Note: the PDK is modified. The flow below ran on IHP SG13G2 with a modified .lib file, in which the cells' delays, pin capacitances and power were randomly rescaled. The results are therefore not those of the original IHP SG13G2. The other PDK files (.lef, .gds, wire RC) are unchanged.

--- config.mk ---
export PLATFORM = ihp-sg13g2
export DESIGN_NAME = gumnut_gpr_writeback
export DESIGN_NICKNAME = d
export VERILOG_FILES = /design/src/rtl/gumnut_pkg.sv /design/src/rtl/gumnut_regfile.sv /design/src/rtl/gumnut_gpr_writeback.sv
export SDC_FILE = /design/constraint.sdc
export NUM_CORES = 1
export LEC_CHECK = 0
export ABC_CLOCK_PERIOD_IN_PS = 5100
export BUFFER_PORTS_ARGS = -buffer_cell sg13g2_buf_1
export CAP_MARGIN = 20
export CORE_AREA = 22 22 152 155
export DETAILED_ROUTE_END_ITERATION = 16
export DIE_AREA = 0 0 174 177
export LIB_FILES = /design/modified/sg13g2_stdcell_typ_1p20V_25C.lib
export SYNTH_ARGS = -nofsm -noshare
export SYNTH_HDL_FRONTEND = slang
export SYNTH_SLANG_ARGS = --single-unit
--- constraint.sdc ---
create_clock -name clk -period 5.1 [get_ports clk]
set_input_delay 1.53 -clock clk [delete_from_list [all_inputs] [get_ports clk]]
set_output_delay 1.53 -clock clk [all_outputs]
set_load 0.005 [all_outputs]
--- src/rtl/gumnut_pkg.sv ---
// Shared Gumnut definitions: instruction field positions, opcode-class
// prefixes, memory function codes and the write-back FSM states.
package gumnut_pkg;

    localparam int GPR_W    = 8;
    localparam int NUM_REGS = 8;
    localparam int REG_AW   = 3;
    localparam int IR_W     = 18;

    // Instruction field bit positions
    localparam int RD_MSB    = 13;
    localparam int RD_LSB    = 11;
    localparam int RS_MSB    = 10;
    localparam int RS_LSB    = 8;
    localparam int R2_MSB    = 7;
    localparam int R2_LSB    = 5;
    localparam int MEMFN_MSB = 15;
    localparam int MEMFN_LSB = 14;

    // Opcode-class prefixes, compared against the top bits of IR
    localparam logic       CLS_ALU_IMMED = 1'b0;
    localparam logic [1:0] CLS_MEM       = 2'b10;
    localparam logic [2:0] CLS_SHIFT     = 3'b110;
    localparam logic [3:0] CLS_ALU_REG   = 4'b1110;

    // Memory / IO function codes
    localparam logic [1:0] MEM_LDM = 2'b00;
    localparam logic [1:0] MEM_STM = 2'b01;
    localparam logic [1:0] MEM_INP = 2'b10;
    localparam logic [1:0] MEM_OUT = 2'b11;

    typedef enum logic {
        IDLE      = 1'b0,
        LOAD_WAIT = 1'b1
    } wb_state_e;

    // True for instructions that retire an ALU/shift result in one cycle
    function automatic logic is_alu_writeback(input logic [IR_W-1:0] ir);
        return (ir[17] == CLS_ALU_IMMED)
            || (ir[17:15] == CLS_SHIFT)
            || (ir[17:14] == CLS_ALU_REG);
    endfunction

    // True for ldm/inp, which retire only after the memory acknowledge
    function automatic logic is_load(input logic [IR_W-1:0] ir);
        return (ir[17:16] == CLS_MEM)
            && ((ir[MEMFN_MSB:MEMFN_LSB] == MEM_LDM)
             || (ir[MEMFN_MSB:MEMFN_LSB] == MEM_INP));
    endfunction

endpackage

--- src/rtl/gumnut_regfile.sv ---
// Gumnut general-purpose register file: r0 hard-wired to zero, two
// asynchronous read ports and one synchronous write port.
module gumnut_regfile
    import gumnut_pkg::*;
#(
    parameter int DATA_W = GPR_W
) (
    input  logic              clk,
    input  logic              rst,
    input  logic              we,
    input  logic [REG_AW-1:0] waddr,
    input  logic [DATA_W-1:0] wdata,
    input  logic [REG_AW-1:0] raddr_a,
    input  logic [REG_AW-1:0] raddr_b,
    output logic [DATA_W-1:0] rdata_a,
    output logic [DATA_W-1:0] rdata_b
);

    logic [DATA_W-1:0] regs_q [NUM_REGS];
    logic [DATA_W-1:0] regs_d [NUM_REGS];

    // Next register contents: apply the single write, never disturb r0
    always_comb begin
        regs_d = regs_q;
        if (we && (waddr != '0)) begin
            regs_d[waddr] = wdata;
        end
        regs_d[0] = '0;
    end

    // Register storage, cleared by asynchronous reset
    always_ff @(posedge clk or posedge rst) begin
        if (rst) begin
            for (int i = 0; i < NUM_REGS; i++) begin
                regs_q[i] <= '0;
            end
        end else begin
            regs_q <= regs_d;
        end
    end

    // Read ports show the pre-edge value; r0 always reads zero
    always_comb begin
        rdata_a = (raddr_a == '0) ? '0 : regs_q[raddr_a];
        rdata_b = (raddr_b == '0) ? '0 : regs_q[raddr_b];
    end

endmodule

--- src/rtl/gumnut_gpr_writeback.sv ---
// Gumnut register-file and write-back stage: supplies ALU operands, holds
// the C/Z flags and retires ALU results or load data into rd.
module gumnut_gpr_writeback
    import gumnut_pkg::*;
#(
    parameter int DATA_W = GPR_W
) (
    input  logic              clk,
    input  logic              rst,
    input  logic [IR_W-1:0]   IR,
    input  logic              ex_valid,
    output logic              ex_ready,
    input  logic [DATA_W-1:0] ALU_result,
    input  logic              ALU_carry,
    input  logic [DATA_W-1:0] mem_data,
    input  logic              mem_ack,
    output logic [DATA_W-1:0] GPR_rs,
    output logic [DATA_W-1:0] GPR_r2,
    output logic              cc_C,
    output logic              cc_Z,
    output logic              wb_en,
    output logic [REG_AW-1:0] wb_addr
);

    wb_state_e         state_q, state_d;
    logic [REG_AW-1:0] load_rd_q, load_rd_d;
    logic              cc_c_q, cc_c_d;
    logic              cc_z_q, cc_z_d;
    logic              wb_en_q, wb_en_d;
    logic [REG_AW-1:0] wb_addr_q, wb_addr_d;

    logic              accept;
    logic              alu_retire;
    logic              load_start;
    logic              load_done;
    logic              rf_we;
    logic [REG_AW-1:0] rf_waddr;
    logic [DATA_W-1:0] rf_wdata;
    logic              ir_unused;

    // Immediate/offset bits below r2 are consumed by the ALU, not here
    assign ir_unused = ^IR[R2_LSB-1:0];

    gumnut_regfile #(.DATA_W(DATA_W)) u_regfile (
        .clk     (clk),
        .rst     (rst),
        .we      (rf_we),
        .waddr   (rf_waddr),
        .wdata   (rf_wdata),
        .raddr_a (IR[RS_MSB:RS_LSB]),
        .raddr_b (IR[R2_MSB:R2_LSB]),
        .rdata_a (GPR_rs),
        .rdata_b (GPR_r2)
    );

    // Handshake and retire decisions; ALU retire and load completion are exclusive
    always_comb begin
        ex_ready   = (state_q == IDLE);
        accept     = ex_valid && ex_ready;
        alu_retire = accept && is_alu_writeback(IR);
        load_start = accept && is_load(IR);
        load_done  = (state_q == LOAD_WAIT) && mem_ack;
        rf_we      = alu_retire || load_done;
        rf_waddr   = load_done ? load_rd_q : IR[RD_MSB:RD_LSB];
        rf_wdata   = load_done ? mem_data : ALU_result;
    end

    // Next-state for FSM, captured load target, flags and write-back report
    always_comb begin
        state_d   = state_q;
        load_rd_d = load_rd_q;
        cc_c_d    = cc_c_q;
        cc_z_d    = cc_z_q;
        wb_en_d   = rf_we;
        wb_addr_d = rf_we ? rf_waddr : wb_addr_q;
        case (state_q)
            IDLE: begin
                if (alu_retire) begin
                    cc_c_d = ALU_carry;
                    cc_z_d = (ALU_result == '0);
                end
                if (load_start) begin
                    state_d   = LOAD_WAIT;
                    load_rd_d = IR[RD_MSB:RD_LSB];
                end
            end
            LOAD_WAIT: begin
                if (mem_ack) begin
                    state_d = IDLE;
                end
            end
            default: state_d = IDLE;
        endcase
    end

    // Stage state registers with asynchronous reset
    always_ff @(posedge clk or posedge rst) begin
        if (rst) begin
            state_q   <= IDLE;
            load_rd_q <= '0;
            cc_c_q    <= 1'b0;
            cc_z_q    <= 1'b0;
            wb_en_q   <= 1'b0;
            wb_addr_q <= '0;
        end else begin
            state_q   <= state_d;
            load_rd_q <= load_rd_d;
            cc_c_q    <= cc_c_d;
            cc_z_q    <= cc_z_d;
            wb_en_q   <= wb_en_d;
            wb_addr_q <= wb_addr_d;
        end
    end

    assign cc_C    = cc_c_q;
    assign cc_Z    = cc_z_q;
    assign wb_en   = wb_en_q;
    assign wb_addr = wb_addr_q;

endmodule
--- ihp-sg13g2_excerpts/config.mk ---
# Some lines of ihp-sg13g2/config.mk
# The design's config.mk overrides what is set with ?=.
export DONT_USE_CELLS += \
sg13g2_lgcp_1 \
sg13g2_sighold \
sg13g2_slgcp_1 \
sg13g2_dfrbp_2
export IO_PLACER_V ?= Metal2
export IO_PLACER_H ?= Metal3
export MIN_ROUTING_LAYER    ?= Metal2
export MAX_ROUTING_LAYER    ?= Metal5
--- ihp-sg13g2_excerpts/tech.lef ---
# Some lines of ihp-sg13g2/lef/sg13g2_tech.lef
LAYER Metal1
  TYPE ROUTING ;
  DIRECTION HORIZONTAL ;
  PITCH 0.42 ;
  WIDTH 0.16 ;
END Metal1
LAYER Metal2
  TYPE ROUTING ;
  DIRECTION VERTICAL ;
  PITCH 0.48 ;
  WIDTH 0.20 ;
END Metal2
LAYER Metal3
  TYPE ROUTING ;
  DIRECTION HORIZONTAL ;
  PITCH 0.42 ;
  WIDTH 0.20 ;
END Metal3
LAYER Metal4
  TYPE ROUTING ;
  DIRECTION VERTICAL ;
  PITCH 0.48 ;
  WIDTH 0.20 ;
END Metal4
LAYER Metal5
  TYPE ROUTING ;
  DIRECTION HORIZONTAL ;
  PITCH 0.42 ;
  WIDTH 0.20 ;
END Metal5
# Some lines of ihp-sg13g2/lef/sg13g2_stdcell.lef
SITE CoreSite
  CLASS CORE ;
  SIZE 0.48 BY 3.78 ;
END CoreSite
--- ihp-sg13g2_excerpts/setRC.tcl ---
# Some lines of ihp-sg13g2/setRC.tcl
# Resistance in kohm and capacitance in pF, per um of wire. Final timing uses extracted values instead.
set_layer_rc -layer Metal2 -resistance 2.53519E-03 -capacitance 1.69121E-04
set_layer_rc -layer Metal3 -resistance 1.54329E-03 -capacitance 1.82832E-04
set_layer_rc -layer Metal4 -resistance 6.31424E-04 -capacitance 1.66454E-04
set_layer_rc -layer Metal5 -resistance 6.84051E-04 -capacitance 8.57431E-05
set_wire_rc -signal -resistance 2.07259E-03 -capacitance 1.73072E-04
set_wire_rc -clock -resistance 2.48603E-03 -capacitance 1.44812E-04
--- ihp-sg13g2_excerpts/modified/cells.lib ---
/* modified .lib: these are not the original PDK's values */
/* An excerpt, not the whole library; the values are the modified ones that the flow read. Cells:
   for some kinds of gate, the type with the most instances after synthesis (run 1). Some cells of
   the worst setup path after synthesis (run 1) are included. Some of that path's arcs have their
   delay table, with only the index points near the path's slews and loads. Where several tables fit
   an arc's edges, the slowest sets its delay; tables that set no delay on this path are left out.
   The other tables are samples, cut to their first index points. Everything else is left out. */
/* /design/modified/sg13g2_stdcell_typ_1p20V_25C.lib (modified) */
library (sg13g2_stdcell_typ_1p20V_25C) {
  delay_model : table_lookup;
  capacitive_load_unit (1,pf);
  leakage_power_unit : "1pW";
  time_unit : "1ns";
  voltage_unit : "1V";
  nom_voltage : 1.2;
  power_lut_template (POWER_7x7ds1) {
    variable_1 : input_transition_time;
    variable_2 : total_output_net_capacitance;
  }
  lu_table_template (TIMING_DELAY_7x7ds1) {
    variable_1 : input_net_transition;
    variable_2 : total_output_net_capacitance;
  }
  power_lut_template (passive_POWER_7x1ds1) {
    variable_1 : input_transition_time;
  }
  cell (sg13g2_a21oi_1) {
    area : 9.072;
    pin (Y) {
      direction : "output";
      function : "!((A1*A2)+B1)";
      timing () {
        related_pin : "A2";
        timing_sense : negative_unate;
        timing_type : combinational;
        cell_fall (TIMING_DELAY_7x7ds1) {
          index_1 ("0.0186, 0.0966, 0.174");
          index_2 ("0.001, 0.0234");
          values ( \
            "0.0472245, 0.149302", \
            "0.0783272, 0.18963", \
            "0.0987724, 0.224557" \
          );
        }
      }
    }
    pin (A1) {
      direction : "input";
      capacitance : 0.00274267;
    }
    pin (A2) {
      direction : "input";
      capacitance : 0.00277504;
    }
    pin (B1) {
      direction : "input";
      capacitance : 0.00261924;
    }
  }
  cell (sg13g2_a221oi_1) {
    area : 14.5152;
    cell_leakage_power : 131.02;
    pin (Y) {
      direction : "output";
      function : "!((A1*A2)+(B1*B2)+C1)";
      internal_power () {
        related_pin : "C1";
        rise_power (POWER_7x7ds1) {
          index_1 ("0.0186, 0.0966, 0.174");
          index_2 ("0.001, 0.0234, 0.039");
          values ( \
            "0.00682933, 0.00740192, 0.00740383", \
            "0.00656676, 0.00696398, 0.00702736", \
            "0.00681341, 0.00697306, 0.00691832" \
          );
        }
      }
    }
    pin (A1) {
      direction : "input";
      capacitance : 0.00269956;
    }
    pin (A2) {
      direction : "input";
      capacitance : 0.00273225;
    }
    pin (B1) {
      direction : "input";
      capacitance : 0.00266132;
    }
    pin (B2) {
      direction : "input";
      capacitance : 0.00274874;
    }
    pin (C1) {
      direction : "input";
      capacitance : 0.00259887;
    }
  }
  cell (sg13g2_and3_1) {
    area : 12.7008;
    cell_leakage_power : 108.53;
    pin (X) {
      direction : "output";
      function : "(A*B*C)";
      timing () {
        related_pin : "A";
        timing_sense : positive_unate;
        timing_type : combinational;
        cell_rise (TIMING_DELAY_7x7ds1) {
          index_1 ("0.0186, 0.0966, 0.174");
          index_2 ("0.001, 0.0234, 0.039");
          values ( \
            "0.156427, 0.287984, 0.36448", \
            "0.211758, 0.344203, 0.4212", \
            "0.252037, 0.387153, 0.464188" \
          );
        }
      }
    }
    pin (A) {
      direction : "input";
      capacitance : 0.00251036;
    }
    pin (B) {
      direction : "input";
      capacitance : 0.00248927;
    }
    pin (C) {
      direction : "input";
      capacitance : 0.00249726;
    }
  }
  cell (sg13g2_buf_2) {
    area : 9.072;
    pin (X) {
      direction : "output";
      function : "A";
      timing () {
        related_pin : "A";
        timing_sense : positive_unate;
        timing_type : combinational;
        cell_rise (TIMING_DELAY_7x7ds1) {
          index_1 ("0.0186, 0.0966, 0.174, 0.3294");
          index_2 ("0.001, 0.0468, 0.078");
          values ( \
            "0.0734495, 0.165325, 0.222657", \
            "0.122496, 0.215787, 0.273056", \
            "0.15423, 0.249462, 0.306819", \
            "0.200158, 0.300929, 0.357352" \
          );
        }
      }
    }
    pin (A) {
      direction : "input";
      capacitance : 0.00238353;
    }
  }
  cell (sg13g2_buf_8) {
    area : 23.5872;
    cell_leakage_power : 387.906;
    pin (X) {
      direction : "output";
      function : "A";
    }
    pin (A) {
      direction : "input";
      capacitance : 0.00779486;
    }
  }
  cell (sg13g2_dfrbpq_1) {
    area : 48.9888;
    cell_leakage_power : 265.468;
    pin (Q) {
      direction : "output";
      function : "IQ";
      timing () {
        related_pin : "CLK";
        timing_sense : non_unate;
        timing_type : rising_edge;
        cell_rise (TIMING_DELAY_7x7ds1) {
          index_1 ("0.0186, 0.0966");
          index_2 ("0.001, 0.0234, 0.039");
          values ( \
            "0.262604, 0.372214, 0.444985", \
            "0.325723, 0.436299, 0.509265" \
          );
        }
      }
    }
    pin (CLK) {
      direction : "input";
      capacitance : 0.00240962;
      internal_power () {
        rise_power (passive_POWER_7x1ds1) {
          index_1 ("0.0186, 0.0966, 0.174");
          values ( \
            "0.0121515, 0.0117266, 0.0117556" \
          );
        }
      }
    }
    pin (D) {
      direction : "input";
      capacitance : 0.00123507;
    }
    pin (RESET_B) {
      direction : "input";
      capacitance : 0.00442539;
    }
    ff (IQ,IQN) {
      clear : "RESET_B'";
      clocked_on : "CLK";
      next_state : "D";
    }
  }
  cell (sg13g2_inv_1) {
    area : 5.4432;
    cell_leakage_power : 57.3329;
    pin (Y) {
      direction : "output";
      function : "!(A)";
      timing () {
        related_pin : "A";
        timing_sense : negative_unate;
        timing_type : combinational;
        cell_rise (TIMING_DELAY_7x7ds1) {
          index_1 ("0.0186, 0.0966");
          index_2 ("0.001, 0.0234");
          values ( \
            "0.0213873, 0.0882928", \
            "0.0414267, 0.132474" \
          );
        }
      }
    }
    pin (A) {
      direction : "input";
      capacitance : 0.00260938;
    }
  }
  cell (sg13g2_mux2_1) {
    area : 18.144;
    cell_leakage_power : 179.827;
    pin (X) {
      direction : "output";
      function : "(!S*A0)+(S*A1)";
      internal_power () {
        related_pin : "S";
        rise_power (POWER_7x7ds1) {
          index_1 ("0.0186, 0.0966");
          index_2 ("0.001, 0.0234, 0.039");
          values ( \
            "0.0112552, 0.0117271, 0.0117612", \
            "0.0111419, 0.0115899, 0.0116624" \
          );
        }
      }
    }
    pin (A0) {
      direction : "input";
      capacitance : 0.00294738;
    }
    pin (A1) {
      direction : "input";
      capacitance : 0.00305769;
    }
    pin (S) {
      direction : "input";
      capacitance : 0.00535333;
    }
  }
  cell (sg13g2_mux4_1) {
    area : 38.1024;
    pin (X) {
      direction : "output";
      function : "(A0*(!S0*!S1))+(A1*(S0*!S1))+(A2*(!S0*S1))+(A3*(S0*S1))";
      timing () {
        related_pin : "S0";
        timing_sense : negative_unate;
        timing_type : combinational;
        when : "(A2 * !A3 * S1)";
        cell_fall (TIMING_DELAY_7x7ds1) {
          index_1 ("0.0186, 0.0966, 0.174");
          index_2 ("0.001, 0.0234, 0.039");
          values ( \
            "0.337065, 0.477098, 0.546689", \
            "0.40556, 0.54535, 0.615127", \
            "0.449255, 0.588892, 0.657912" \
          );
        }
      }
    }
    pin (A0) {
      direction : "input";
      capacitance : 0.00294934;
    }
    pin (A1) {
      direction : "input";
      capacitance : 0.00292532;
    }
    pin (A2) {
      direction : "input";
      capacitance : 0.00294791;
    }
    pin (A3) {
      direction : "input";
      capacitance : 0.00301338;
    }
    pin (S0) {
      direction : "input";
      capacitance : 0.00874371;
    }
    pin (S1) {
      direction : "input";
      capacitance : 0.00531913;
    }
  }
  cell (sg13g2_nand2_1) {
    area : 7.2576;
    cell_leakage_power : 49.5598;
    pin (Y) {
      direction : "output";
      function : "!(A*B)";
      timing () {
        related_pin : "A";
        timing_sense : negative_unate;
        timing_type : combinational;
        cell_rise (TIMING_DELAY_7x7ds1) {
          index_1 ("0.0186, 0.0966");
          index_2 ("0.001, 0.0234, 0.039");
          values ( \
            "0.0245354, 0.0938091, 0.140504", \
            "0.047202, 0.139874, 0.188234" \
          );
        }
      }
    }
    pin (A) {
      direction : "input";
      capacitance : 0.00363627;
    }
    pin (B) {
      direction : "input";
      capacitance : 0.00375243;
    }
  }
  cell (sg13g2_nor4_1) {
    area : 10.8864;
    cell_leakage_power : 48.8833;
    pin (Y) {
      direction : "output";
      function : "!(A+B+C+D)";
      timing () {
        related_pin : "A";
        timing_sense : negative_unate;
        timing_type : combinational;
        cell_rise (TIMING_DELAY_7x7ds1) {
          index_1 ("0.0186, 0.0966, 0.174");
          index_2 ("0.001, 0.0234, 0.039");
          values ( \
            "0.119346, 0.39408, 0.582949", \
            "0.145396, 0.420933, 0.61028", \
            "0.162752, 0.440821, 0.630543" \
          );
        }
      }
    }
    pin (A) {
      direction : "input";
      capacitance : 0.00283741;
    }
    pin (B) {
      direction : "input";
      capacitance : 0.00285285;
    }
    pin (C) {
      direction : "input";
      capacitance : 0.00282371;
    }
    pin (D) {
      direction : "input";
      capacitance : 0.00269096;
    }
  }
  cell (sg13g2_o21ai_1) {
    area : 9.072;
    cell_leakage_power : 75.984;
    pin (Y) {
      direction : "output";
      function : "!((A1+A2)*B1)";
      timing () {
        related_pin : "A1";
        timing_sense : negative_unate;
        timing_type : combinational;
        cell_rise (TIMING_DELAY_7x7ds1) {
          index_1 ("0.0186, 0.0966, 0.174");
          index_2 ("0.001, 0.0234");
          values ( \
            "0.107615, 0.360039", \
            "0.153511, 0.412212", \
            "0.183353, 0.456862" \
          );
        }
      }
    }
    pin (A1) {
      direction : "input";
      capacitance : 0.0034727;
    }
    pin (A2) {
      direction : "input";
      capacitance : 0.00344082;
    }
    pin (B1) {
      direction : "input";
      capacitance : 0.00330592;
    }
  }
  cell (sg13g2_or3_1) {
    area : 12.7008;
    cell_leakage_power : 87.7846;
    pin (X) {
      direction : "output";
      function : "(A+B+C)";
      timing () {
        related_pin : "A";
        timing_sense : positive_unate;
        timing_type : combinational;
        cell_rise (TIMING_DELAY_7x7ds1) {
          index_1 ("0.0186, 0.0966, 0.174");
          index_2 ("0.001, 0.0234, 0.039");
          values ( \
            "0.0658475, 0.134841, 0.179425", \
            "0.107551, 0.176947, 0.22149", \
            "0.135904, 0.206413, 0.250918" \
          );
        }
      }
    }
    pin (A) {
      direction : "input";
      capacitance : 0.00324279;
    }
    pin (B) {
      direction : "input";
      capacitance : 0.00315954;
    }
    pin (C) {
      direction : "input";
      capacitance : 0.00300385;
    }
  }
}
Results with the modified .lib:
# Word level (Yosys, flattened, before mapping)
# Cells that the tools add are included.
[totals]
in_bits = 39
word_cells = 60
register_bits = 66
output_inout_bits = 23
[classes]
mux = 16
n_bitwise = 5
reduce_logical = 18
magnitude_cmp = 4
n_eq_ne = 4
[ops]
columns = ["operator", "count"]
rows = [
  ["$bwmux 64", 1],
  ["$mux 8", 8],
  ["$bmux 8 s3", 2],
  ["$demux 8 s3", 1],
  ["$ge 4x4->1 const B", 3],
  ["$not 3->4", 3],
  ["$logic_not 8->1", 1],
  ["$logic_and 1x1->1", 7],
  ["$logic_not 3->1", 2],
  ["$eq 2x2->1 const B", 2],
  ["$eq 4x4->1 const B", 1],
  ["$logic_or 1x1->1", 4],
  ["$lt 4x1->1 const B", 1],
  ["$reduce_and 2->1", 2],
  ["$eq 3x3->1 const B", 1],
  ["$mux 3", 1],
  ["$reduce_bool 3->1", 1],
  ["$logic_not 2->1", 1],
  ["$mux 1", 2],
  ["$not 1->1", 2],
  ["$pmux 1 s2", 1],
]

# Depth between registers and ports, before layout
# Gate-level depths: netlist (run 1).
[depth]
word_depth = 8
depth_mapped = 6
ltp_nobuf = 4

# Modules after synthesis
# A second synthesis (run 1) with hierarchy kept.
[hier_totals]
cells_unflattened = 314
area_unflattened_um2 = 6593.5
[by_module_without_submodules]
columns = ["mod", "seq_area_each_um2", "cells_per_inst", "n_inst", "area_per_inst_um2"]
rows = [
  ["gumnut_regfile", 2743.4, 265, 1, 5543.0],
  ["gumnut_gpr_writeback", 489.9, 49, 1, 1050.5],
]

# Worst setup path after synthesis (run 1)
# OpenSTA, ideal clock, no wires.
[synth_timing]
path_type = "input to output"
from = "input IR[8]"
to = "output GPR_rs[5]"
path_buffers = 2
stages = 5
arrival_time_ns = 2.510
path_slack_ns = 1.060
required_time_ns = 3.570
cell_sequence = "buf_2 > buf_2 > mux4_1 > inv_1 > a21oi_1"
[synth_between]
elab_chain_len = 5
elab_cells_between_ends = 6
cone_classes = "mux (4); bitwise (1); reduce/logical (1)"
[synth_lines]
columns = ["item", "line", "text"]
rows = [
  ["from (decl)", "gumnut_gpr_writeback.sv:10", "input logic [IR_W-1:0] IR,"],
  ["$not 3->4 (not written as such)", "gumnut_regfile.sv:44", "rdata_a = (raddr_a == '0) ? '0 : regs_q[raddr_a];"],
  ["$bmux 8 s3", "gumnut_regfile.sv:44", ""],
  ["$mux 8 (not written as such) (2 in a row)", "gumnut_regfile.sv:44", ""],
  ["$mux 8 (*)", "gumnut_regfile.sv:44", ""],
  ["to (decl)", "gumnut_gpr_writeback.sv:17", "output logic [DATA_W-1:0] GPR_rs,"],
]
# Every way passes the cells marked *; elsewhere a longest branch is shown, timed or not. The select of a mux whose other input is x is not followed.

# Worst setup path after layout (run 1)
[layout_timing]
from = "input IR[9]"
to = "output GPR_rs[6]"
# The elaborated chain is that of the path after synthesis.

# Cells and area after synthesis (run 1), for the excerpt's cell types
[synth_cell_usage]
columns = ["cell", "count", "total_area_um2"]
rows = [
  ["mux2_1", 83, 1506.0],
  ["dfrbpq_1", 66, 3233.3],
  ["a221oi_1", 20, 290.3],
  ["mux4_1", 16, 609.6],
  ["inv_1", 15, 81.6],
  ["a21oi_1", 14, 127.0],
  ["buf_8", 7, 165.1],
  ["nand2_1", 7, 50.8],
  ["buf_2", 6, 54.4],
  ["o21ai_1", 4, 36.3],
  ["nor4_1", 3, 32.7],
  ["or3_1", 2, 25.4],
  ["and3_1", 1, 12.7],
  ["other types (13)", 34, 413.6],
  ["all cells", 278, 6638.8],
]

# Slew, load and delay along the worst setup path after synthesis (run 1)
# OpenSTA, ideal clock, no wires.
[synth_path_start]
path_type = "input to output"
port_arrival_ns = 1.5300
[synth_arcs]
columns = ["cell", "pins", "edges", "input_slew_ns", "output_load_pF", "cell_delay_ns", "t_out_ns"]
rows = [
  ["buf_2", "A -> X", "rise -> rise", 0.0000, 0.0754, 0.2058, 1.7358],
  ["buf_2", "A -> X", "rise -> rise", 0.2119, 0.0357, 0.2386, 1.9744],
  ["mux4_1", "S0 -> X", "rise -> fall", 0.1131, 0.0026, 0.4246, 2.3991],
  ["inv_1", "A -> Y", "fall -> rise", 0.0652, 0.0028, 0.0400, 2.4390],
  ["a21oi_1", "A2 -> Y", "rise -> fall", 0.0306, 0.0050, 0.0705, 2.5095],
]
[synth_path_end]
arrival_time_ns = 2.5095
required_time_ns = 3.5700
path_slack_ns = 1.0605

Results with the modified .lib:
==> qor.yml, run 1 <==
yosys:
  yosysMostFrequentCell: "mux2_1"
  synthesis.area_sq_um: 6639
  synth_area_per_cell_sq_um: 23.88
  synthTopCellsByCount: "mux2_1 (83), dfrbpq_1 (66), a221oi_1 (20), mux4_1 (16), inv_1 (15)"
  synth_top_area_share_pct: 48.70
  synth.area.top_cells: "dfrbpq_1 (49%), mux2_1 (23%), mux4_1 (9.2%)"
  syn_nets: 317
  synth_top_cell_by_area: "dfrbpq_1"
  ys_ff_latch: 66
  ys_types: 26
  syn_inst: 278
  yosys_warnings: 1
  seq_area_frac_synth_pct: 48.70
  yosys_most_used_dff: "dfrbpq_1"
die:
  die_x_microns: 174
  ios: 62
  die_h_microns: 177
  nWellTaps: 0
  core_region_area_sq_um: 17150
  fp-row-count: 35
  floorplan.initialDensity_pct: 38.72
  fp.dieArea_sq_um: 30800
timing:
  rsz0062_at_grt: "no"
  relSlewSlack_pct: 80.54
  hold_viol: 0
  finalCritPeriodShare_pct: 88.91
  min_period_ps: 4534
  fin_skew_ps: 3.944
  drv_slew: 0
  drv_fanout: 1
  report.final.setup_viol: 0
  worstMarginPinSlew_ps: 487.9
  fin_setup_tns_ps: 0
  fmax_ghz: 0.2205
place:
  routabilityCongestion: 0.5643
  place_hpwl_mm: 10.19
  port_buffers: 56
global_routing:
  grt_start_max_net_pins: 17
  grt-ovfl-total: 0
  grt_usage_pct: 6.219
  antenna_found_initial: 0
  grt_pass1_wl_mm: 20.97
  grt_pass1_vias: 2847
drt:
  viasPerCell: 6.915
  avgRoutedWirePerCell_microns: 36.40
  route.detailed.drc: 0
  first_iter_violations: 104
  wirelength_mm: 13.69
  drt.antenna.violating_nets: 0
  wl_metal2_mm: 6.774
  dr.pass1.iters: 4
  wl_metal3_mm: 6.853
  routed-wl-metal4_microns: 57
  vias: 2600
worst_setup_path:
  critPathRequiredTime_ps: 3570
  worst_path_most_repeated_cell: "buf_1"
  cpPeakStageDelay_ps: 410
  cp-start-kind: "primary input"
  path_class: "primary input to output port"
  critPathMaxFanout: 7
  crit_slowest_cell: "mux2_1"
  crit_chain: "buf_1 > buf_1 > mux2_1 > a22oi_1 > o21ai_1 > buf_1"
  arrival_ps: 3000
  end_kind: "output port"
  worst_path_dominant_cell_family: "buffers and inverters"
  critPathBufInv: 3
  reg2reg_slack_ps: 2430
clocking:
  cts_setup_buffers: 0
  cts_hold_buf: 0
  cts-htree-levels: 4
  cts_buffer_depth: 2
  cts_buffers: 17
  worstSkewPairLatency_ps: 440
  cts_sinks: 66
  cts-root-buf: "buf_4"
  cts_tree: "done"
  cts_resized: 0
  path_clk_slew_ps: 50
power:
  finalPower_w: 0.001840
  p_leak_nw: 359.2
  peakVddDrop_uv: 1951
  p_per_area_nw_per_um2: 247.1
cells_and_area:
  syn2layout_area_growth_pct: 12.19
  antenna_cells: 0
  final_net_count: 403
  drive_above_1_share_pct: 7.181
run_status:
  failed_checks: "fanout limit"
  status: "finished with violations"
run:
  max_cap_violations: 0
hold_path:
  hold_path.class: "flip-flop to flip-flop"
## flip-flops by register name, indices dropped and copies added (netlist names)
register and cells:
load_rd_q 3, u_regfile.regs_q 56, cc_C 1, wb_addr 3, wb_en 1, cc_Z 1
state_q 1
## cell type report
type	instances	area [sq um]
clock buffers	17	391.9
clock inverters	14	76.20
fillers	1008	9698
inverters	16	92.53
multi-input cells	174	3006
flip-flops and latches	66	3233
repair buffers	89	647.7
## power by group
| part | switching [W] | internal (W) |
|---|---|---|
| clock | 0.000144 | 0.000304 |
| combinational | 0.0000966 | 0.000218 |
| sequential | 0.0000834 | 0.000993 |
| total | 0.000324 | 0.00152 |
## worst min-delay path, cell delays in order (launching register included)
cell	delay, ps
dfrbpq_1	330
nand2_1	50
o21ai_1	70
## logic make-up after synthesis
logic type	Yosys count	synth area share (%)
DFF	66	48.70
buffers and inverters	38	6.013
and+or+nand+nor	27	4.100
AOI/OAI and AO/OA	42	7.514
muxes	105	33.67
## through the flow
| step | hold WS [ps] | std cells | instance area [sq um] | utilization (%) | setup slack [ps] |
|---|---|---|---|---|---|
| final | 514.6 | 376 | 7448 | 43.44 | 565.7 |
| after global routing | 596.9 | 376 | 7448 | 43.44 | 467.4 |
| after CTS | 522.9 | 376 | 7448 | 43.44 | 564.3 |
| after detailed placement | 506.3 | 345 | 6980 | 40.71 | 580.8 |
| after global placement | 473.9 | 345 | 6980 | 40.71 | 611.7 |
| after floorplan | 451.2 | 278 | 6639 | - | 1060 |
## path summary, 6_finish.rpt
kind | from | endpoint | cells after the start
min in group asynchronous | rst | u_regfile.regs_q[46]$_DFFE_PP0P_ | 2
min | cc_Z$_DFFE_PP0P_ | cc_Z$_DFFE_PP0P_ | 2
min reg2reg | cc_Z$_DFFE_PP0P_ | cc_Z$_DFFE_PP0P_ | 2
max | IR[9] | GPR_rs[6] | 6
max in group asynchronous | rst | u_regfile.regs_q[49]$_DFFE_PP0P_ | 5
max reg2reg | state_q$_DFF_PP0_ | u_regfile.regs_q[6]$_DFFE_PP0P_ | 6
## cells in the final DEF (no fill, tap or decap), drive strengths merged
master / n
mux4: 16
nand4: 1
buf: 106
a21oi: 14
nor2b: 2
and2: 1
dfrbpq: 66
or3: 2
mux2: 89
and3: 1
o21ai: 4
nor4: 3
a21o: 1
nand2b: 3
inv: 30
nand3: 3
a22oi: 3
nand3b: 4
nand2: 7
a221oi: 20
## per-layer routing
layer   global-route usage (%)  vias to the layer above  part of all wire, %
Metal5                       0                        -                0.015
Metal4                       0                        2                 0.42
Metal3                   10.76                       25                   50
Metal2                   14.56                     1257                   49
Metal1                       -                     1316                    -
Note: power is estimated with default switching activity, not from simulation.
==> inputs of run 2 (changes only) <==
- ABC_CLOCK_PERIOD_IN_PS: 5100 -> 4300
- MAX_ROUTING_LAYER: default -> Metal4
- clock period: 5.1 -> 4.3 ns (I/O delays scaled with it)
Results with the modified .lib:
==> run 2 against run 1 <==
The run still ends with fanout limit unresolved. Sequential power increased by 19%. Final area increased by 0.90%. Routed wire length decreased by 2.1%. Global-route usage increased by 2.4 points. Critical endpoint is now GPR_r2[7]. Largest cell class unchanged.
==> qor.yml, run 2 (synthesis results as in run 1) <==
worst_setup_path:
  rr_endpoint: "u_regfile.regs_q[1]$_DFFE_PP0P_"
  critPathRequiredTime_ps: 3010  # -560 ps
  r2r_start: "state_q$_DFF_PP0_"
  reg2reg_slack_ps: 1760  # -670 ps
  critPathMaxFanout: 5  # -2
  end_kind: "output port"
  arrival_ps: 2710  # -290 ps
  path_class: "primary input to output port"
  r2r_cells: 6  # unchanged
  cp-start-kind: "primary input"
clocking:
  cts_hold_buf: 0  # unchanged
  cts_setup_buffers: 0  # unchanged
  cts_resized: 0  # unchanged
  cts-htree-levels: 4  # unchanged
  cts_sinks: 66  # unchanged
  cts_tree: "done"
  path_clk_slew_ps: 40  # about the same
  cts-root-buf: "buf_4"
  worstSkewPairLatency_ps: 430  # about the same
  cts_buffer_depth: 2  # unchanged
  cts_buffers: 17  # unchanged
timing:
  drv_slew: 0  # unchanged
  fin_setup_tns_ps: 0  # unchanged
  worstMarginPinSlew_ps: 478.9  # -9.032 ps
  report.final.setup_viol: 0  # unchanged
  fin_skew_ps: 4.282  # +0.3380 ps
  min_period_ps: 3998
  hold_viol: 0  # unchanged
  drv_fanout: 1  # unchanged
  fmax_ghz: 0.2501
  rsz0062_at_grt: "no"
  finalCritPeriodShare_pct: 92.97
  relSlewSlack_pct: 80.90  # +0.36 points
run:
  max_cap_violations: 0  # unchanged
global_routing:
  grt-ovfl-total: 0  # unchanged
  grt_usage_pct: 8.574  # +2.4 points
  antenna_found_initial: 0  # unchanged
  grt_start_max_net_pins: 17  # unchanged
  grt_pass1_vias: 2877  # +1.1%
  grt_pass1_wl_mm: 20.74  # -1.1%
die:
  nWellTaps: 0  # unchanged
  fp-row-count: 35  # unchanged
  fp.dieArea_sq_um: 30800  # unchanged
  ios: 62  # unchanged
  die_h_microns: 177  # unchanged
  die_x_microns: 174  # unchanged
  floorplan.initialDensity_pct: 38.72  # unchanged
  core_region_area_sq_um: 17150  # unchanged
power:
  sw_frac_of_total_pct: 17.33  # -0.29 points
  peakVddDrop_uv: 2784  # +43%
  p_comb_share_pct: 17.0  # about the same
  p_int_w: 0.001799  # +19%
  finalPower_w: 0.002177  # +18%
  seqPwrFrac_pct: 58.6  # about the same
  p_per_area_nw_per_um2: 289.7  # +17%
  p_sw_w: 0.0003773  # +16%
  power_frac_clock_pct: 24.4  # about the same
  p_leak_nw: 358.5  # -0.20%
drt:
  dr.pass1.iters: 4  # unchanged
  viasPerCell: 6.655  # -3.8%
  avgRoutedWirePerCell_microns: 34.99  # -3.9%
  drt.antenna.violating_nets: 0  # unchanged
  vias: 2549  # -2.0%
  first_iter_violations: 70  # -33%
  route.detailed.drc: 0  # unchanged
  wirelength_mm: 13.40  # -2.1%
cells_and_area:
  final_common_cell: "buf_1"
  final_cell_mix: "buf_1 (94), mux2_1 (83), dfrbpq_1 (66), inv_1 (29), a221oi_1 (20)"
  largest_register: "u_regfile.regs_q"
  syn2layout_area_growth_pct: 13.20
  drive_above_1_share_pct: 7.311  # +0.13 points
  final_net_count: 410  # +1.7%
  largest_reg_flops: 56  # unchanged
  antenna_cells: 0  # unchanged
hold_path:
  hold_depth: 2  # unchanged
  hp-start: "cc_Z$_DFFE_PP0P_"
  hold_path.class: "flip-flop to flip-flop"
  holdPathEnd: "cc_Z$_DFFE_PP0P_"
place:
  place_hpwl_mm: 10.00  # -1.9%
  port_buffers: 56  # unchanged
  routabilityCongestion: 0.7017  # +24%
run_status:
  failed_checks: "fanout limit"
  status: "finished with violations"
[run 2: layer usage]
metal | GRT usage, % | routed length [microns] | up-vias
Metal5 | - | 0 | -
Metal4 | 0 | 212 | 0
Metal3 | 10.87 | 6703 | 28
Metal2 | 14.07 | 6487 | 1195
Metal1 | - | - | 1326
[run 2: stage by stage]
stage / cell area [sq um] / hold WS, ps / instances / utilization (%) / worst slack [ps]
after CTS: 7515 / 506.7 / 383 / 43.83 / 332.7
after global placement: 7047 / 475.6 / 352 / 41.10 / 373.0
final: 7515 / 502.3 / 383 / 43.83 / 302.1
after detailed placement: 7047 / 481.8 / 352 / 41.10 / 329.9
after global routing: 7515 / 585.9 / 383 / 43.83 / 257.2
after floorplan: 6639 / 451.2 / 278 / - / 740.5
[run 2: worst max path at each step]
stage | to | depth (start not counted) | slack (ps) | start
after floorplan | GPR_rs[5] | 5 | 740 | IR[8]
after global placement | GPR_r2[7] | 6 | 370 | IR[5]
after detailed placement | GPR_r2[7] | 6 | 330 | IR[5]
after CTS | GPR_r2[7] | 6 | 330 | IR[5]
after global routing | GPR_r2[7] | 6 | 260 | IR[5]
final | GPR_r2[7] | 6 | 300 | IR[5]
[run 2: cell type report]
cell class,instances,area (sq um)
fillers,993,9631
flip-flops and latches,66,3233
multi-input cells,174,3006
repair buffers,96,714.9
clock buffers,17,391.9
inverters,16,92.53
clock inverters,14,76.20
[run 2: worst max-delay path, cell delays in order]
cell	delay, ps
buf_1	180
buf_1	350
mux4_1	530
nand2_1	60
o21ai_1	130
buf_1	160
[run 2: power by group through the flow]
| stage | combinational [W] | clock [W] | sequential [W] |
|---|---|---|---|
| after detailed placement | 0.000372 | 0 | 0.00129 |
| after floorplan | 0.000301 | 0 | 0.00125 |
| after global routing | 0.000402 | 0.000565 | 0.00129 |
| after global placement | 0.000367 | 0 | 0.00128 |
| final | 0.000371 | 0.000530 | 0.00128 |
| after CTS | 0.000374 | 0.000537 | 0.00128 |
==> inputs of run 3 (changes only) <==
--- a/config.mk
+++ b/config.mk
@@ -11,2 +11,3 @@
 export CORE_AREA = 22 22 152 155
+export CTS_CLUSTER_SIZE = 4
 export DETAILED_ROUTE_END_ITERATION = 16
@@ -15,2 +16,3 @@
 export MAX_ROUTING_LAYER = Metal4
+export PLACE_DENSITY = 0.57
 export SYNTH_ARGS = -nofsm -noshare
==> constraint.sdc (replaced) <==
create_clock -name clk -period 4.3 [get_ports clk]
set_input_delay 0.43 -clock clk [delete_from_list [all_inputs] [get_ports clk]]
set_output_delay 0.43 -clock clk [all_outputs]
set_load 0.005 [all_outputs]
Results with the modified .lib:
==> run 3 against run 2 <==
Combinational power barely moved. The flow still finishes with violations (fanout limit). Sequential cell count did not move. First-iteration DRC count rose by 91%. Critical endpoint is now u_regfile.regs_q[23]$_DFFE_PP0P_. Fmax rose by 47%.
==> qor.yml, run 3 (synthesis results as in run 1) <==
power:
  p_comb_share_pct: 16.9  # about the same
  sw_frac_of_total_pct: 17.32  # about the same
  p_int_w: 0.001798  # about the same
  seqPwrFrac_pct: 58.7  # about the same
  power_frac_clock_pct: 24.4  # about the same
  peakVddDrop_uv: 1688  # -39%
  p_sw_w: 0.0003768  # -0.15%
  p_per_area_nw_per_um2: 292.1  # +0.84%
  p_leak_nw: 358.3  # about the same
run_status:
  status: "finished with violations"
  failed_checks: "fanout limit"
cells_and_area:
  final_common_cell: "buf_1"
  antenna_cells: 0  # unchanged
  final_net_count: 403  # -1.7%
  largest_register: "u_regfile.regs_q"
  final-seq-area_sq_um: 3233  # unchanged
  nFillCells: 1022  # +2.9%
  syn2layout_area_growth_pct: 12.16
  final_cell_mix: "buf_1 (89), mux2_1 (83), dfrbpq_1 (66), inv_1 (29), a221oi_1 (20)"
  drive_above_1_share_pct: 6.915  # -0.40 points
  finalInstanceArea_sq_um: 7446  # -0.92%
  largest_reg_flops: 56  # unchanged
  multiInputGateArea_sq_um: 3006  # unchanged
  stdcell_count: 376  # -1.8%
worst_setup_path:
  crit_slowest_cell: "a221oi_1"
  worst_path_most_repeated_cell: "buf_1"
  cp-start-kind: "flip-flop"
  r2r_start: "state_q$_DFF_PP0_"
  end_kind: "flip-flop"
  rr_endpoint: "u_regfile.regs_q[23]$_DFFE_PP0P_"
  cpPeakStageDelay_ps: 700  # +170 ps
  reg2reg_slack_ps: 1570  # -190 ps
  critPathMaxFanout: 8  # +3
  critPathBufInv: 3  # unchanged
  path_class: "flip-flop to flip-flop"
  worst_path_dominant_cell_family: "buffers and inverters"
  arrival_ps: 2940  # +230 ps
  critPathRequiredTime_ps: 4510  # +1500 ps
  r2r_cells: 6  # unchanged
  crit_chain: "nand2_1 > buf_1 > buf_1 > a221oi_1 > buf_1 > mux2_1"
timing:
  rsz0062_at_grt: "no"
  fin_skew_ps: 11.52  # +7.240 ps
  relSlewSlack_pct: 67.34  # -14 points
  fmax_ghz: 0.3668  # +47%
  report.final.setup_viol: 0  # unchanged
  worstMarginPinSlew_ps: 818.9  # +340.0 ps
  min_period_ps: 2726  # -1272 ps
  drv_slew: 0  # unchanged
  fin_setup_tns_ps: 0  # unchanged
  drv_fanout: 1  # unchanged
  hold_viol: 0  # unchanged
  finalCritPeriodShare_pct: 63.40  # -30 points
clocking:
  cts_hold_buf: 0  # unchanged
  cts-htree-levels: 4  # unchanged
  cts_buffers: 17  # unchanged
  cts-root-buf: "buf_4"
  cts_setup_buffers: 0  # unchanged
  cts_buffer_depth: 2  # unchanged
  worstSkewPairLatency_ps: 440  # about the same
  path_clk_slew_ps: 50  # about the same
  cts_sinks: 66  # unchanged
  cts_resized: 0  # unchanged
  cts_tree: "done"
die:
  core_region_area_sq_um: 17150  # unchanged
  die_x_microns: 174  # unchanged
  die_h_microns: 177  # unchanged
  floorplan.initialDensity_pct: 38.72  # unchanged
  nWellTaps: 0  # unchanged
  fp.dieArea_sq_um: 30800  # unchanged
  ios: 62  # unchanged
  fp-row-count: 35  # unchanged
place:
  dp_cells: 345  # -2.0%
  place_hpwl_mm: 9.894  # -1.1%
  dpl_cell_area_sq_um: 6978  # -0.98%
  port_buffers: 56  # unchanged
  routabilityCongestion: 0.6585  # -6.2%
hold_path:
  hold_depth: 4  # +2
  hold_path.class: "primary input to flip-flop"
  holdPathEnd: "cc_Z$_DFFE_PP0P_"
  hp-start: "ALU_result[3]"
global_routing:
  antenna_found_initial: 0  # unchanged
  grt_usage_pct: 8.453  # -0.12 points
  grt_pass1_vias: 2773  # -3.6%
  grt_start_max_net_pins: 17  # unchanged
  grt-ovfl-total: 0  # unchanged
  grt_pass1_wl_mm: 20.53  # -1.0%
drt:
  dr.pass1.iters: 4  # unchanged
  wirelength_mm: 13.31  # -0.71%
  drt.antenna.violating_nets: 0  # unchanged
  avgRoutedWirePerCell_microns: 35.39  # +1.1%
  route.detailed.drc: 0  # unchanged
  viasPerCell: 6.710  # +0.82%
  vias: 2523  # -1.0%
  first_iter_violations: 134  # +91%
run:
  max_cap_violations: 0  # unchanged
==> run 3: cell types whose count changed in the layout (fill, tap and decap cells not counted), sizes merged <==
cell	change
buf	-7
==> run 3: worst reg2reg max path: stages (launching register included) <==
cell      delay, ps
dfrbpq_1        430
nand2_1         250
buf_1           220
buf_1           210
a221oi_1        700
buf_1           360
mux2_1          350
==> run 3: layer usage <==
metal,routed length (microns),GRT usage [%],vias up,part of all wire [%]
Metal4,173,0,0,1.3
Metal2,7186,15.20,1181,54
Metal5,0,-,-,0
Metal1,-,-,1309,-
Metal3,5949,9.721,33,45
==> run 3: final cells by class <==
cell class	instances	area share (%)
Clock buffer	17	5.263
Sequential cell	66	43.42
Multi-Input combinational cell	174	40.38
Inverter	16	1.243
Timing Repair Buffer	89	8.674
Clock inverter	14	1.023
==> run 3: worst max path at each step <==
stage,start,endpoint,slack (ps),cells past startpoint
floorplan,rst,cc_C$_DFFE_PP0P_,2340,1
global placement,mem_ack,u_regfile.regs_q[23]$_DFFE_PP0P_,1530,7
detailed placement,mem_ack,u_regfile.regs_q[23]$_DFFE_PP0P_,1500,7
CTS,state_q$_DFF_PP0_,u_regfile.regs_q[23]$_DFFE_PP0P_,1550,6
global route,state_q$_DFF_PP0_,u_regfile.regs_q[23]$_DFFE_PP0P_,1400,6
finish,state_q$_DFF_PP0_,u_regfile.regs_q[23]$_DFFE_PP0P_,1570,6
==> run 3: power groups by stage <==
stage | sequential, W | combinational [W] | clock, W
after floorplan | 0.00125 | 0.000301 | 0
after global placement | 0.00128 | 0.000367 | 0
after detailed placement | 0.00129 | 0.000370 | 0
after CTS | 0.00128 | 0.000372 | 0.000539
after global routing | 0.00129 | 0.000399 | 0.000568
final | 0.00128 | 0.000368 | 0.000531
==> run 3: per-stage QoR <==
step / util [%] / setup WS, ps / hold slack [ps] / total power (W)
2_1_floorplan: - / 2339 / 451.2 / 0.001554
3_3_place_gp: 40.70 / 1528 / 455.3 / 0.001650
3_5_place_dp: 40.70 / 1499 / 471.2 / 0.001657
4_1_cts: 43.43 / 1550 / 303.5 / 0.002187
5_1_grt: 43.43 / 1401 / 319.8 / 0.002261
6_report: 43.43 / 1574 / 318.9 / 0.002175
